This design was run with a modified .lib file in place of the original IHP SG13G2 PDK's. Gate delays, capacitances and power were changed (see the excerpt below), so these are not the results of the original IHP SG13G2. The PDK's .lef, .gds and wire RC files are unchanged.

## src/rtl/inst_fetch_unit_pkg.sv

```systemverilog
// Shared types and constants for the instruction fetch unit.
package ifu_pkg;

  typedef enum logic [1:0] {
    ST_IDLE = 2'd0,
    ST_REQ  = 2'd1,
    ST_HOLD = 2'd2
  } ifu_state_e;

  localparam logic [31:0] NOP              = 32'h0000_0000;
  localparam logic [31:0] DEFAULT_RESET_PC = 32'h0000_0000;

endpackage

```

## src/rtl/inst_fetch_unit_next_pc_calc.sv

```systemverilog
// Combinational next-PC selection for a retiring instruction: jump, taken branch or fall-through.
module next_pc_calc (
  input  logic [31:0] inst_pc,
  input  logic        jump,
  input  logic [25:0] jump_target,
  input  logic        branch,
  input  logic [15:0] branch_offset,
  output logic [31:0] next_pc
);

  logic        [31:0] p4;
  logic signed [31:0] branch_disp;

  assign p4 = inst_pc + 32'd4;

  // Word offset sign-extended and scaled to bytes in one step.
  assign branch_disp = {{14{branch_offset[15]}}, branch_offset, 2'b00};

  always_comb begin
    next_pc = p4;
    if (jump) begin
      next_pc = {p4[31:28], jump_target, 2'b00};
    end else if (branch) begin
      next_pc = p4 + $unsigned(branch_disp);
    end
  end

endmodule

```

## src/rtl/inst_fetch_unit.sv

```systemverilog
// Instruction fetch stage: owns the PC, fetches over req/ack, holds the word until the core retires it.
module inst_fetch_unit
  import ifu_pkg::*;
#(
  parameter logic [31:0] RESET_PC = DEFAULT_RESET_PC
) (
  input  logic        clk,
  input  logic        rst,
  input  logic        fetch_en,
  output logic        imem_req,
  output logic [31:0] imem_addr,
  input  logic        imem_ack,
  input  logic [31:0] imem_rdata,
  output logic [31:0] inst,
  output logic        inst_valid,
  output logic [31:0] inst_pc,
  input  logic        inst_ready,
  input  logic        jump,
  input  logic [25:0] jump_target,
  input  logic        branch,
  input  logic [15:0] branch_offset,
  output logic [31:0] retired_count
);

  ifu_state_e  state;
  logic [31:0] pc;
  logic [31:0] next_pc;

  next_pc_calc u_next_pc_calc (
    .inst_pc       (inst_pc),
    .jump          (jump),
    .jump_target   (jump_target),
    .branch        (branch),
    .branch_offset (branch_offset),
    .next_pc       (next_pc)
  );

  // The PC register drives the address bus directly, so it is stable for the whole request.
  assign imem_addr = pc;

  always_ff @(posedge clk or posedge rst) begin
    if (rst) begin
      state         <= ST_IDLE;
      imem_req      <= 1'b0;
      pc            <= RESET_PC;
      inst          <= NOP;
      inst_valid    <= 1'b0;
      inst_pc       <= RESET_PC;
      retired_count <= '0;
    end else begin
      case (state)
        ST_IDLE: begin
          if (fetch_en) begin
            imem_req <= 1'b1;
            state    <= ST_REQ;
          end
        end
        ST_REQ: begin
          if (imem_ack) begin
            inst       <= imem_rdata;
            inst_pc    <= pc;
            inst_valid <= 1'b1;
            imem_req   <= 1'b0;
            state      <= ST_HOLD;
          end
        end
        ST_HOLD: begin
          if (inst_ready) begin
            inst_valid    <= 1'b0;
            pc            <= next_pc;
            retired_count <= retired_count + 32'd1;
            if (fetch_en) begin
              imem_req <= 1'b1;
              state    <= ST_REQ;
            end else begin
              state <= ST_IDLE;
            end
          end
        end
        default: begin
          imem_req <= 1'b0;
          state    <= ST_IDLE;
        end
      endcase
    end
  end

endmodule

```

## config.mk

```make
export PLATFORM = ihp-sg13g2
export DESIGN_NAME = inst_fetch_unit
export DESIGN_NICKNAME = d
export VERILOG_FILES = /design/src/rtl/inst_fetch_unit_pkg.sv /design/src/rtl/inst_fetch_unit_next_pc_calc.sv /design/src/rtl/inst_fetch_unit.sv
export SDC_FILE = /design/constraint.sdc
export NUM_CORES = 1
export LEC_CHECK = 0
export ABC_AREA = 1
export BUFFER_PORTS_ARGS = -buffer_cell sg13g2_buf_2
export CAP_MARGIN = 25
export CORE_ASPECT_RATIO = 1.25
export CORE_MARGIN = 25
export CORE_UTILIZATION = 50
export DETAILED_ROUTE_END_ITERATION = 16
export GPL_TIMING_DRIVEN = 0
export LIB_FILES = /design/modified/sg13g2_stdcell_typ_1p20V_25C.lib
export PLACE_DENSITY = 0.76
export SETUP_SLACK_MARGIN = 0.05
export SLEW_MARGIN = 10
export SYNTH_ARGS = -nofsm -noshare
export SYNTH_HDL_FRONTEND = slang
export SYNTH_SLANG_ARGS = --single-unit
```

## constraint.sdc

```tcl
create_clock -name clk -period 5.75 [get_ports clk]
set_input_delay 0.8625 -clock clk [delete_from_list [all_inputs] [get_ports clk]]
set_output_delay 0.8625 -clock clk [all_outputs]
set_load 0.02 [all_outputs]
```

## ihp-sg13g2_excerpts/config.mk

```make
# Some lines of ihp-sg13g2/config.mk
# The design's config.mk overrides what is set with ?=.
export DONT_USE_CELLS += \
sg13g2_lgcp_1 \
sg13g2_sighold \
sg13g2_slgcp_1 \
sg13g2_dfrbp_2
export IO_PLACER_V ?= Metal2
export IO_PLACER_H ?= Metal3
export MIN_ROUTING_LAYER    ?= Metal2
export MAX_ROUTING_LAYER    ?= Metal5
```

## ihp-sg13g2_excerpts/tech.lef

```lef
# Some lines of ihp-sg13g2/lef/sg13g2_tech.lef
LAYER Metal2
  TYPE ROUTING ;
  DIRECTION VERTICAL ;
  PITCH 0.48 ;
  WIDTH 0.20 ;
END Metal2
LAYER Metal3
  TYPE ROUTING ;
  DIRECTION HORIZONTAL ;
  PITCH 0.42 ;
  WIDTH 0.20 ;
END Metal3
LAYER Metal4
  TYPE ROUTING ;
  DIRECTION VERTICAL ;
  PITCH 0.48 ;
  WIDTH 0.20 ;
END Metal4
LAYER Metal5
  TYPE ROUTING ;
  DIRECTION HORIZONTAL ;
  PITCH 0.42 ;
  WIDTH 0.20 ;
END Metal5
# Some lines of ihp-sg13g2/lef/sg13g2_stdcell.lef
SITE CoreSite
  CLASS CORE ;
  SIZE 0.48 BY 3.78 ;
END CoreSite
```

## ihp-sg13g2_excerpts/setRC.tcl

```tcl
# Some lines of ihp-sg13g2/setRC.tcl
# kohm/um and pF/um, for estimates until the routed wires are extracted.
set_layer_rc -layer Metal2 -resistance 2.53519E-03 -capacitance 1.69121E-04
set_layer_rc -layer Metal3 -resistance 1.54329E-03 -capacitance 1.82832E-04
set_layer_rc -layer Metal4 -resistance 6.31424E-04 -capacitance 1.66454E-04
set_layer_rc -layer Metal5 -resistance 6.84051E-04 -capacitance 8.57431E-05
set_wire_rc -signal -resistance 2.07259E-03 -capacitance 1.73072E-04
set_wire_rc -clock -resistance 2.48603E-03 -capacitance 1.44812E-04
```

## ihp-sg13g2_excerpts/modified/cells.lib

```liberty
/* modified .lib (not the original values) */
/* An excerpt, not the whole library; the values are the modified ones that the flow read. Cells:
   for some kinds of gate, the type with the most instances after synthesis. It also covers part of
   the worst setup path after synthesis. Some of that path's arcs have their delay table, with only
   the index points near the path's slews and loads. Of an arc's conditions, only those that set its
   delay on the path are kept. Further tables are examples, with their first few index points only.
   Everything else is left out. */
/* /design/modified/sg13g2_stdcell_typ_1p20V_25C.lib (modified) */
library (sg13g2_stdcell_typ_1p20V_25C) {
  delay_model : table_lookup;
  capacitive_load_unit (1,pf);
  leakage_power_unit : "1pW";
  time_unit : "1ns";
  voltage_unit : "1V";
  nom_voltage : 1.2;
  power_lut_template (POWER_7x7ds1) {
    variable_1 : input_transition_time;
    variable_2 : total_output_net_capacitance;
  }
  lu_table_template (TIMING_DELAY_7x7ds1) {
    variable_1 : input_net_transition;
    variable_2 : total_output_net_capacitance;
  }
  power_lut_template (passive_POWER_7x1ds1) {
    variable_1 : input_transition_time;
  }
  cell (sg13g2_a21oi_1) {
    area : 9.072;
    cell_leakage_power : 89.2921;
    pin (Y) {
      direction : "output";
      function : "!((A1*A2)+B1)";
      timing () {
        related_pin : "B1";
        timing_sense : negative_unate;
        timing_type : combinational;
        when : "(A1 * !A2)";
        cell_fall (TIMING_DELAY_7x7ds1) {
          index_1 ("0.0186, 0.0966");
          index_2 ("0.001, 0.0234, 0.039");
          values ( \
            "0.0142471, 0.047586, 0.0698112", \
            "0.028191, 0.0771347, 0.1013" \
          );
        }
      }
      internal_power () {
        related_pin : "B1";
        rise_power (POWER_7x7ds1) {
          index_1 ("0.0186, 0.0966, 0.174");
          index_2 ("0.001, 0.0234");
          values ( \
            "0.00220478, 0.00264468", \
            "0.00214634, 0.00240001", \
            "0.00229774, 0.00232475" \
          );
        }
      }
    }
    pin (A1) {
      direction : "input";
      capacitance : 0.00265225;
    }
    pin (A2) {
      direction : "input";
      capacitance : 0.00268355;
    }
    pin (B1) {
      direction : "input";
      capacitance : 0.0025329;
    }
  }
  cell (sg13g2_a21oi_2) {
    area : 14.5152;
    pin (Y) {
      direction : "output";
      function : "!((A1*A2)+B1)";
      timing () {
        related_pin : "A1";
        timing_sense : negative_unate;
        timing_type : combinational;
        cell_rise (TIMING_DELAY_7x7ds1) {
          index_1 ("0.0186, 0.0966");
          index_2 ("0.001, 0.0468");
          values ( \
            "0.0273211, 0.114253", \
            "0.0430707, 0.134972" \
          );
        }
      }
    }
    pin (A1) {
      direction : "input";
      capacitance : 0.00511548;
    }
    pin (A2) {
      direction : "input";
      capacitance : 0.00535065;
    }
    pin (B1) {
      direction : "input";
      capacitance : 0.0049633;
    }
  }
  cell (sg13g2_and2_1) {
    area : 9.072;
    cell_leakage_power : 66.0528;
    pin (X) {
      direction : "output";
      function : "(A*B)";
      timing () {
        related_pin : "A";
        timing_sense : positive_unate;
        timing_type : combinational;
        cell_rise (TIMING_DELAY_7x7ds1) {
          index_1 ("0.0186, 0.0966");
          index_2 ("0.001, 0.0234, 0.039");
          values ( \
            "0.0470712, 0.0959082, 0.126937", \
            "0.0699259, 0.119454, 0.150429" \
          );
        }
      }
    }
    pin (A) {
      direction : "input";
      capacitance : 0.00300022;
    }
    pin (B) {
      direction : "input";
      capacitance : 0.00299262;
    }
  }
  cell (sg13g2_buf_1) {
    area : 7.2576;
    cell_leakage_power : 72.8092;
    pin (X) {
      direction : "output";
      function : "A";
      timing () {
        related_pin : "A";
        timing_sense : positive_unate;
        timing_type : combinational;
        cell_rise (TIMING_DELAY_7x7ds1) {
          index_1 ("0.0186, 0.0966, 0.174");
          index_2 ("0.001, 0.0234");
          values ( \
            "0.0457248, 0.10609", \
            "0.0763364, 0.13729", \
            "0.095485, 0.157117" \
          );
        }
      }
    }
    pin (A) {
      direction : "input";
      capacitance : 0.00217285;
    }
  }
  cell (sg13g2_dfrbpq_1) {
    area : 48.9888;
    cell_leakage_power : 280.784;
    pin (Q) {
      direction : "output";
      function : "IQ";
      timing () {
        related_pin : "CLK";
        timing_sense : non_unate;
        timing_type : rising_edge;
        cell_rise (TIMING_DELAY_7x7ds1) {
          index_1 ("0.0186, 0.0966, 0.174");
          index_2 ("0.001, 0.0234, 0.039");
          values ( \
            "0.117234, 0.166167, 0.198654", \
            "0.145412, 0.194776, 0.227351", \
            "0.164664, 0.213938, 0.246503" \
          );
        }
      }
    }
    pin (CLK) {
      direction : "input";
      capacitance : 0.00288047;
      internal_power () {
        rise_power (passive_POWER_7x1ds1) {
          index_1 ("0.0186, 0.0966, 0.174");
          values ( \
            "0.00994212, 0.00959445, 0.00961821" \
          );
        }
      }
    }
    pin (D) {
      direction : "input";
      capacitance : 0.0014764;
    }
    pin (RESET_B) {
      direction : "input";
      capacitance : 0.00529013;
    }
    ff (IQ,IQN) {
      clear : "RESET_B'";
      clocked_on : "CLK";
      next_state : "D";
    }
  }
  cell (sg13g2_inv_1) {
    area : 5.4432;
    cell_leakage_power : 44.7323;
    pin (Y) {
      direction : "output";
      function : "!(A)";
      timing () {
        related_pin : "A";
        timing_sense : negative_unate;
        timing_type : combinational;
        cell_fall (TIMING_DELAY_7x7ds1) {
          index_1 ("0.0186, 0.0966, 0.174");
          index_2 ("0.001, 0.0234, 0.039");
          values ( \
            "0.012328, 0.0447319, 0.066097", \
            "0.0246042, 0.073067, 0.0963988", \
            "0.0312522, 0.0941749, 0.121627" \
          );
        }
      }
    }
    pin (A) {
      direction : "input";
      capacitance : 0.00232263;
    }
  }
  cell (sg13g2_mux2_1) {
    area : 18.144;
    cell_leakage_power : 137.95;
    pin (X) {
      direction : "output";
      function : "(!S*A0)+(S*A1)";
      timing () {
        related_pin : "A0";
        timing_sense : positive_unate;
        timing_type : combinational;
        cell_rise (TIMING_DELAY_7x7ds1) {
          index_1 ("0.0186, 0.0966, 0.174");
          index_2 ("0.001, 0.0234, 0.039");
          values ( \
            "0.0521009, 0.0986729, 0.127947", \
            "0.0755211, 0.122313, 0.15165", \
            "0.0914583, 0.138839, 0.16827" \
          );
        }
      }
    }
    pin (A0) {
      direction : "input";
      capacitance : 0.00266933;
    }
    pin (A1) {
      direction : "input";
      capacitance : 0.00276923;
    }
    pin (S) {
      direction : "input";
      capacitance : 0.0048483;
    }
  }
  cell (sg13g2_nand2_1) {
    area : 7.2576;
    cell_leakage_power : 38.9979;
    pin (Y) {
      direction : "output";
      function : "!(A*B)";
    }
    pin (A) {
      direction : "input";
      capacitance : 0.00294365;
    }
    pin (B) {
      direction : "input";
      capacitance : 0.00303768;
    }
  }
  cell (sg13g2_nand2_2) {
    area : 10.8864;
    pin (Y) {
      direction : "output";
      function : "!(A*B)";
      timing () {
        related_pin : "A";
        timing_sense : negative_unate;
        timing_type : combinational;
        cell_fall (TIMING_DELAY_7x7ds1) {
          index_1 ("0.0186, 0.0966");
          index_2 ("0.001, 0.0468");
          values ( \
            "0.0213744, 0.098935", \
            "0.0374714, 0.130811" \
          );
        }
      }
      timing () {
        related_pin : "B";
        timing_sense : negative_unate;
        timing_type : combinational;
        cell_rise (TIMING_DELAY_7x7ds1) {
          index_1 ("0.0186, 0.0966");
          index_2 ("0.001, 0.0468");
          values ( \
            "0.0189518, 0.06955", \
            "0.037555, 0.102798" \
          );
        }
      }
    }
    pin (A) {
      direction : "input";
      capacitance : 0.00570345;
    }
    pin (B) {
      direction : "input";
      capacitance : 0.00582739;
    }
  }
  cell (sg13g2_nor2_1) {
    area : 7.2576;
    cell_leakage_power : 34.8279;
    pin (Y) {
      direction : "output";
      function : "!(A+B)";
      timing () {
        related_pin : "A";
        timing_sense : negative_unate;
        timing_type : combinational;
        cell_rise (TIMING_DELAY_7x7ds1) {
          index_1 ("0.0186, 0.0966");
          index_2 ("0.001, 0.0234, 0.039");
          values ( \
            "0.0427869, 0.176375, 0.26795", \
            "0.0669228, 0.208121, 0.300003" \
          );
        }
      }
    }
    pin (A) {
      direction : "input";
      capacitance : 0.00261498;
    }
    pin (B) {
      direction : "input";
      capacitance : 0.00251039;
    }
  }
  cell (sg13g2_o21ai_1) {
    area : 9.072;
    cell_leakage_power : 74.7176;
    pin (Y) {
      direction : "output";
      function : "!((A1+A2)*B1)";
      timing () {
        related_pin : "A1";
        timing_sense : negative_unate;
        timing_type : combinational;
        cell_rise (TIMING_DELAY_7x7ds1) {
          index_1 ("0.0186, 0.0966");
          index_2 ("0.001, 0.0234");
          values ( \
            "0.062831, 0.210209", \
            "0.0896274, 0.24067" \
          );
        }
      }
    }
    pin (A1) {
      direction : "input";
      capacitance : 0.00313554;
    }
    pin (A2) {
      direction : "input";
      capacitance : 0.00310676;
    }
    pin (B1) {
      direction : "input";
      capacitance : 0.00298496;
    }
  }
  cell (sg13g2_or2_1) {
    area : 9.072;
    cell_leakage_power : 45.958;
    pin (X) {
      direction : "output";
      function : "(A+B)";
      timing () {
        related_pin : "A";
        timing_sense : positive_unate;
        timing_type : combinational;
        cell_rise (TIMING_DELAY_7x7ds1) {
          index_1 ("0.0186, 0.0966");
          index_2 ("0.001, 0.0234, 0.039");
          values ( \
            "0.040584, 0.0880855, 0.119357", \
            "0.0673419, 0.11522, 0.14653" \
          );
        }
      }
    }
    pin (A) {
      direction : "input";
      capacitance : 0.00278969;
    }
    pin (B) {
      direction : "input";
      capacitance : 0.00259575;
    }
  }
  cell (sg13g2_xnor2_1) {
    area : 14.5152;
    cell_leakage_power : 140.232;
    pin (Y) {
      direction : "output";
      function : "!(A^B)";
      timing () {
        related_pin : "A";
        timing_sense : non_unate;
        timing_type : combinational;
        cell_rise (TIMING_DELAY_7x7ds1) {
          index_1 ("0.0186, 0.0966");
          index_2 ("0.001, 0.0234");
          values ( \
            "0.0386212, 0.132355", \
            "0.0581758, 0.155194" \
          );
        }
      }
      internal_power () {
        related_pin : "B";
        rise_power (POWER_7x7ds1) {
          index_1 ("0.0186, 0.0966, 0.174");
          index_2 ("0.001, 0.0234");
          values ( \
            "0.00453416, 0.00451531", \
            "0.00434196, 0.00443182", \
            "0.00434514, 0.00443976" \
          );
        }
      }
    }
    pin (A) {
      direction : "input";
      capacitance : 0.00607153;
    }
    pin (B) {
      direction : "input";
      capacitance : 0.00549537;
    }
  }
}
```

# results with the modified .lib
Yosys cells after proc, flatten, opt, wreduce, memory -nomap -nowiden. Index checks and enable logic that the tools add are counted.

Register bits: 132. Input port bits: 81. Output and inout bits: 130. Word-level logic and storage cells: 36.

Add/subtract/negate cells: 3. Equality and inequality tests: 5. Muxes and demuxes: 14. Reduce and logical (&&, ||, !) cells: 7.

Operators with widths (count): 32-bit 2-to-1 mux (2); 32-bit by 1-bit adder with 32-bit output, second input constant (1); 32-bit by 3-bit adder with 32-bit output, second input constant (1); 32-bit adder (1); 1-bit 2-to-1 mux (6); 2-bit 2-to-1 mux (3); 2-bit != test, second input constant (3); 2-bit case mux with 3 select lines (1); 2-bit AND reduction (3); 3-bit AND reduction (2); 1-bit case mux with 3 select lines (1); 2-bit by 1-bit == test with 1-bit output, second input constant (1); 2-bit == test, second input constant (1); 2-bit logical NOT (1); 1-bit case mux with 2 select lines (1); 2-bit nonzero test (1).

Longest topological paths before layout.
Depth after elaboration: 4. Mapped depth: 39. Depth with buffers taken out: 36.

Cells and area by module. Synthesis repeated with hierarchy kept, for this count alone.

Cells, all modules: 826. Area, all modules: 13493.0 um^2.

By module, submodules not included: inst_fetch_unit (instances 1, cells an instance 363, area each 9476.6 um^2, sequential area each 6466.5 um^2); next_pc_calc (instances 1, cells an instance 463, area each 4016.4 um^2, sequential area each 0.0 um^2).

Least setup slack after synthesis. No wires, ideal clock.

Kind: in2reg. From: in branch_offset[1]. To: reg pc[31], in the netlist imem_addr[31]. Library setup time: 0.089 ns. Data arrival time: 2.180 ns. Data required time: 5.661 ns. Path slack: 3.480 ns. Stages on the path: 33. Buffers on the path: 0. Cells stage by stage: inv_1 nor2_1 a21oi_1 inv_1 a21oi_1 inv_1 nand2_1 a21oi_1 a21oi_1 inv_1 a21oi_1 inv_1 nand2_1 a21oi_1 inv_1 a21oi_1 nand2_1 a21oi_1 nand3_1 a21oi_1 a21oi_1 inv_1 nand2_1 a21oi_2 nand2_2 a21oi_2 a21oi_2 inv_2 nand2_2 a21oi_1 nand3_1 nand2_2 a21oi_2.

Word-level cells in the longest chain between the ends: 3.

RTL lines: start: declaration (RTL line inst_fetch_unit.sv:21) `input logic [15:0] branch_offset,`; 32-bit adder (RTL line inst_fetch_unit_next_pc_calc.sv:24) `next_pc = p4 + $unsigned(branch_disp);`; 32-bit 2-to-1 mux (RTL line inst_fetch_unit_next_pc_calc.sv:23) `end else if (branch) begin`; 32-bit 2-to-1 mux (RTL line inst_fetch_unit_next_pc_calc.sv:21) `if (jump) begin`; end signal: assignment (RTL line inst_fetch_unit.sv:70) `pc <= next_pc;`; end: declaration (RTL line inst_fetch_unit.sv:26) `logic [31:0] pc;`.

No other way between the ends. A chain may end at the register's enable or synchronous reset.

Worst setup path in the final report.
From: reg inst_pc[4]. To: reg pc[31], in the netlist imem_addr[31].

Word-level cells in the longest chain between the ends: 4.

RTL lines: start: declaration (RTL line inst_fetch_unit.sv:16) `output logic [31:0] inst_pc,`; start signal: assignment (RTL line inst_fetch_unit.sv:61) `inst_pc <= pc;`; 32-bit by 3-bit adder with 32-bit output (*) (RTL line inst_fetch_unit_next_pc_calc.sv:14) `assign p4 = inst_pc + 32'd4;`; 32-bit adder (RTL line inst_fetch_unit_next_pc_calc.sv:24); 32-bit 2-to-1 mux (RTL line inst_fetch_unit_next_pc_calc.sv:23); 32-bit 2-to-1 mux (*) (RTL line inst_fetch_unit_next_pc_calc.sv:21).

Mark *: on every way between the ends. The rest lies on a longest branch, timed or not.

Cells and area after synthesis, for the excerpt's cell types.
Cells by type: inv_1 (count 158, area 860.0 um^2); dfrbpq_1 (count 132, area 6466.5 um^2); a21oi_1 (count 110, area 997.9 um^2); nand2_1 (count 109, area 791.1 um^2); xnor2_1 (count 63, area 914.5 um^2); nor2_1 (count 51, area 370.1 um^2); mux2_1 (count 48, area 870.9 um^2); buf_1 (count 30, area 217.7 um^2); o21ai_1 (count 26, area 235.9 um^2); and2_1 (count 9, area 81.6 um^2); a21oi_2 (count 6, area 87.1 um^2); nand2_2 (count 5, area 54.4 um^2); or2_1 (count 2, area 18.1 um^2); other types (18) (count 150, area 1599.2 um^2); total (count 899, area 13565.2 um^2).

Worst setup path after synthesis, arc by arc. No wires, ideal clock.

Kind: in2reg. Input arrival: 0.8625 ns.

Arc by arc: inv_1 (arc A->Y, edges rise->fall, input transition 0.0000 ns, fanout 2, load 0.0056 pF, arc delay 0.0152 ns); nor2_1 (arc A->Y, edges fall->rise, input transition 0.0124 ns, fanout 2, load 0.0049 pF, arc delay 0.0641 ns); a21oi_1 (arc B1->Y, edges rise->fall, input transition 0.0662 ns, fanout 2, load 0.0083 pF, arc delay 0.0368 ns); inv_1 (arc A->Y, edges fall->rise, input transition 0.0443 ns, fanout 2, load 0.0059 pF, arc delay 0.0264 ns); a21oi_1 (arc A2->Y, edges rise->fall, input transition 0.0228 ns, fanout 2, load 0.0052 pF, arc delay 0.0405 ns); inv_1 (arc A->Y, edges fall->rise, input transition 0.0396 ns, fanout 2, load 0.0056 pF, arc delay 0.0250 ns); nand2_1 (arc A->Y, edges rise->fall, input transition 0.0216 ns, fanout 1, load 0.0027 pF, arc delay 0.0294 ns); a21oi_1 (arc A1->Y, edges fall->rise, input transition 0.0275 ns, fanout 2, load 0.0084 pF, arc delay 0.0598 ns); a21oi_1 (arc A2->Y, edges rise->fall, input transition 0.0629 ns, fanout 2, load 0.0078 pF, arc delay 0.0576 ns); inv_1 (arc A->Y, edges fall->rise, input transition 0.0437 ns, fanout 1, load 0.0027 pF, arc delay 0.0200 ns); a21oi_1 (arc A2->Y, edges rise->fall, input transition 0.0153 ns, fanout 1, load 0.0023 pF, arc delay 0.0306 ns); inv_1 (arc A->Y, edges fall->rise, input transition 0.0217 ns, fanout 3, load 0.0088 pF, arc delay 0.0274 ns); [... 9 more ...]; inv_1 (arc A->Y, edges fall->rise, input transition 0.0437 ns, fanout 2, load 0.0056 pF, arc delay 0.0258 ns); nand2_1 (arc A->Y, edges rise->fall, input transition 0.0221 ns, fanout 1, load 0.0052 pF, arc delay 0.0376 ns); a21oi_2 (arc A1->Y, edges fall->rise, input transition 0.0324 ns, fanout 2, load 0.0084 pF, arc delay 0.0442 ns); nand2_2 (arc A->Y, edges rise->fall, input transition 0.0408 ns, fanout 2, load 0.0081 pF, arc delay 0.0386 ns); a21oi_2 (arc A1->Y, edges fall->rise, input transition 0.0310 ns, fanout 2, load 0.0076 pF, arc delay 0.0425 ns); a21oi_2 (arc A1->Y, edges rise->fall, input transition 0.0373 ns, fanout 2, load 0.0075 pF, arc delay 0.0365 ns); inv_2 (arc A->Y, edges fall->rise, input transition 0.0313 ns, fanout 2, load 0.0084 pF, arc delay 0.0198 ns); nand2_2 (arc A->Y, edges rise->fall, input transition 0.0167 ns, fanout 2, load 0.0051 pF, arc delay 0.0278 ns); a21oi_1 (arc A1->Y, edges fall->rise, input transition 0.0276 ns, fanout 2, load 0.0059 pF, arc delay 0.0505 ns); nand3_1 (arc B->Y, edges rise->fall, input transition 0.0505 ns, fanout 1, load 0.0056 pF, arc delay 0.0711 ns); nand2_2 (arc B->Y, edges fall->rise, input transition 0.0564 ns, fanout 1, load 0.0051 pF, arc delay 0.0331 ns); a21oi_2 (arc A1->Y, edges rise->fall, input transition 0.0239 ns, fanout 1, load 0.0015 pF, arc delay 0.0250 ns).

Data arrival time: 2.1802 ns. Data required time: 5.6607 ns. Path slack: 3.4804 ns.

# results with the modified .lib
==> impl_metrics.env <==
export IMPL_dieArea_sq_um=46200
export IMPL_crit_type="flop to flop"
export IMPL_rsz0062_at_grt="false"
export IMPL_grt_max_degree=17
export IMPL_whs_ps=203
export IMPL_crit_path_max_fanout=5
export IMPL_grt_use_total=0.101
export IMPL_finalCritPeriodShare=0.466
export IMPL_cpMostUsedCell="nand3_1"
export IMPL_power_w=0.00422
export IMPL_p_leak_nw=355
export IMPL_n_tap_cell=0
export IMPL_cts_hold_fix_buffers=0
export IMPL_first_pass_iters=5
export IMPL_worst_slack_ps=3070
export IMPL_ys_types=31
export IMPL_layout_nets=1293
export IMPL_cts_tree="done"
export IMPL_start_kind="flop"
export IMPL_cts_buffers=49
export IMPL_area_growth_pct=28.1
export IMPL_cts_sinks=132
export IMPL_hp_class="flop to flop"
export IMPL_drc=0
export IMPL_ys_warn_count=1
export IMPL_cts_setup_buffers=0
export IMPL_ctsRootBufferMaster="buf_8"
export IMPL_cts_htree_levels=5
export IMPL_worst_pin_slew_ps=280
export IMPL_grt_pass1_vias=7097
export IMPL_die_width_um=197
export IMPL_seq_area_frac_synth=0.477
export IMPL_antenna_found_initial=0
export IMPL_dp_slack_ps=3120
export IMPL_fin_cells=1214
export IMPL_peakVddDrop_mv=9.92
export IMPL_crit_slowest_cell="nand3_1"
export IMPL_fin_skew_ps=11.8
export IMPL_tns_ps=0
export IMPL_drt_total_wl_um=35600
export IMPL_cp_end_kind="flop"
export IMPL_report_final_slew_viol_count=0
export IMPL_clk_pin_slew_ps=20
export IMPL_initial_core_util=0.509
export IMPL_setup_viol_count_final=0
export IMPL_antennaDiodeCount=0
export IMPL_synthCells=899
export IMPL_num_rows=48
export IMPL_syn_nets=980
export IMPL_syn_area_per_cell_sq_um=15.1
export IMPL_hold_violations=0
export IMPL_relSlewSlack=0.888
export IMPL_clk_latency_ps=330
export IMPL_syn_cell_area_sq_um=13600
export IMPL_drt_iter0_drc=452
export IMPL_drive_above_1_share=0.241
export IMPL_violations="fanout limit"
export IMPL_cap_viol_max_count=0
export IMPL_numPortBuffers=207
export IMPL_drv_fanout=1
export IMPL_powerDensity_nw_per_um2=243
export IMPL_min_period_ps=2680
export IMPL_grt_pass1_wl_um=52400
export IMPL_viasPerCell=5.81
export IMPL_outcome="finished with violations"
export IMPL_boundaryPins=211
export IMPL_grt_overflow_total=0
export IMPL_required_ps=5990
export IMPL_antenna_left=0
export IMPL_worst_path_largest_cell_delay_ps=190
export IMPL_fmax_mhz=373
export IMPL_mostFrequentLayoutCells="buf_2 (216), inv_1 (158), dfrbpq_1 (132)"
export IMPL_critical_path_arrival_ps=2920
export IMPL_dp_cells=1161
export IMPL_place_congestion=0.585
export IMPL_ys_seq_elements=132
export IMPL_place_hpwl_um=28400
export IMPL_post_cts_resized=0
export IMPL_dieHeight_um=234
export IMPL_clockBufferDepth=3
export IMPL_core_sq_um=26600
export IMPL_wire_per_inst_um=29.3
export IMPL_layout_commonest_cell="buf_2"
export IMPL_vias=7048
==> stage by stage <==
step	util	area, sq um
6_report	0.652	17400
4_1_cts	0.652	17400
5_1_grt	0.652	17400
3_5_place_dp	0.594	15800
3_3_place_gp	0.580	15400
2_1_floorplan	-	13600
==> flip-flops by register name, summed over array words and instances, names as in the netlist <==
signal / cells
imem_addr: 32
state: 2
imem_req: 1
inst: 32
retired_count: 32
inst_valid: 1
inst_pc: 32
==> layer usage <==
metal   global-route usage  vias up  wire length, um
Metal4             0.00701        0             1690
Metal3               0.159      208            15800
Metal1                   -     3625                -
Metal5                   0        -                0
Metal2               0.250     3215            18100
==> logic make-up (layout without fill, tap and decap cells) <==
logic type | count (synthesis) | in the layout | synth area share
AND/OR/NAND/NOR | 252 | 252 | 0.150
buffers and inverters | 207 | 522 | 0.0932
AO/OA/AOI/OAI | 182 | 182 | 0.132
flip-flops | 132 | 132 | 0.477
XOR/XNOR | 78 | 78 | 0.0835
multiplexers | 48 | 48 | 0.0642
==> area by class of cell <==
cell class / instances / area, sq um
buffer: 39 / 321
clock buffer: 53 / 1540
fill: 1395 / 9270
inverter: 168 / 943
multi-input combinational: 560 / 5840
sequential: 132 / 6470
timing repair buffer: 262 / 2280
==> report_power, final <==
group / internal (W) / switching, W / total, W
clock: 0.000877 / 0.000346 / 0.00122
sequential: 0.00154 / 0.000158 / 0.00170
combinational: 0.000491 / 0.000809 / 0.00130
==> path summary, 6_finish.rpt <==
| kind | from | end | slack (ps) | cells after the start |
|---|---|---|---|---|
| setup / recovery | inst_pc[4] | imem_addr[31] | 3070 | 30 |
| hold / removal | imem_req | imem_req | 200 | 2 |
| setup reg to reg | inst_pc[4] | imem_addr[31] | 3070 | 30 |
| hold reg to reg | imem_req | imem_req | 200 | 2 |
| max in group asynchronous | rst | imem_addr[20] | 3930 | 7 |
| min in group asynchronous | rst | inst_pc[26] | 980 | 4 |
==> synthesized netlist by cell type <==
cell type / count / area share
nor4_1: 1 / 0.00080
a221oi_1: 10 / 0.011
nand2b_1: 10 / 0.0067
buf_4: 4 / 0.0043
buf_1: 30 / 0.016
xor2_1: 15 / 0.016
xnor2_1: 63 / 0.067
nand2_1: 109 / 0.058
buf_2: 5 / 0.0033
nor2b_1: 9 / 0.0060
nor2_2: 2 / 0.0016
dfrbpq_1: 132 / 0.48
and2_1: 9 / 0.0060
nor2_1: 51 / 0.027
nand4_1: 7 / 0.0056
nand2_2: 5 / 0.0040
o21ai_1: 26 / 0.017
or4_1: 1 / 0.0011
nor2b_2: 1 / 0.00094
nor3_1: 2 / 0.0013
inv_2: 7 / 0.0037
inv_4: 3 / 0.0024
inv_1: 158 / 0.063
nand3b_1: 1 / 0.00094
a21oi_2: 6 / 0.0064
a21o_1: 2 / 0.0019
mux2_1: 48 / 0.064
or2_1: 2 / 0.0013
a22oi_1: 28 / 0.022
a21oi_1: 110 / 0.074
nand3_1: 42 / 0.028
==> critical path, delay by kind of cell (launching register included) <==
| kind | cells | cell delay [ps] |
|---|---|---|
| simple gates | 15 | 1480 |
| buf+inv | 11 | 580 |
| xor+xnor | 2 | 280 |
| flops | 1 | 170 |
| compound gates | 2 | 100 |
Power figures use the tool's default switching activity.
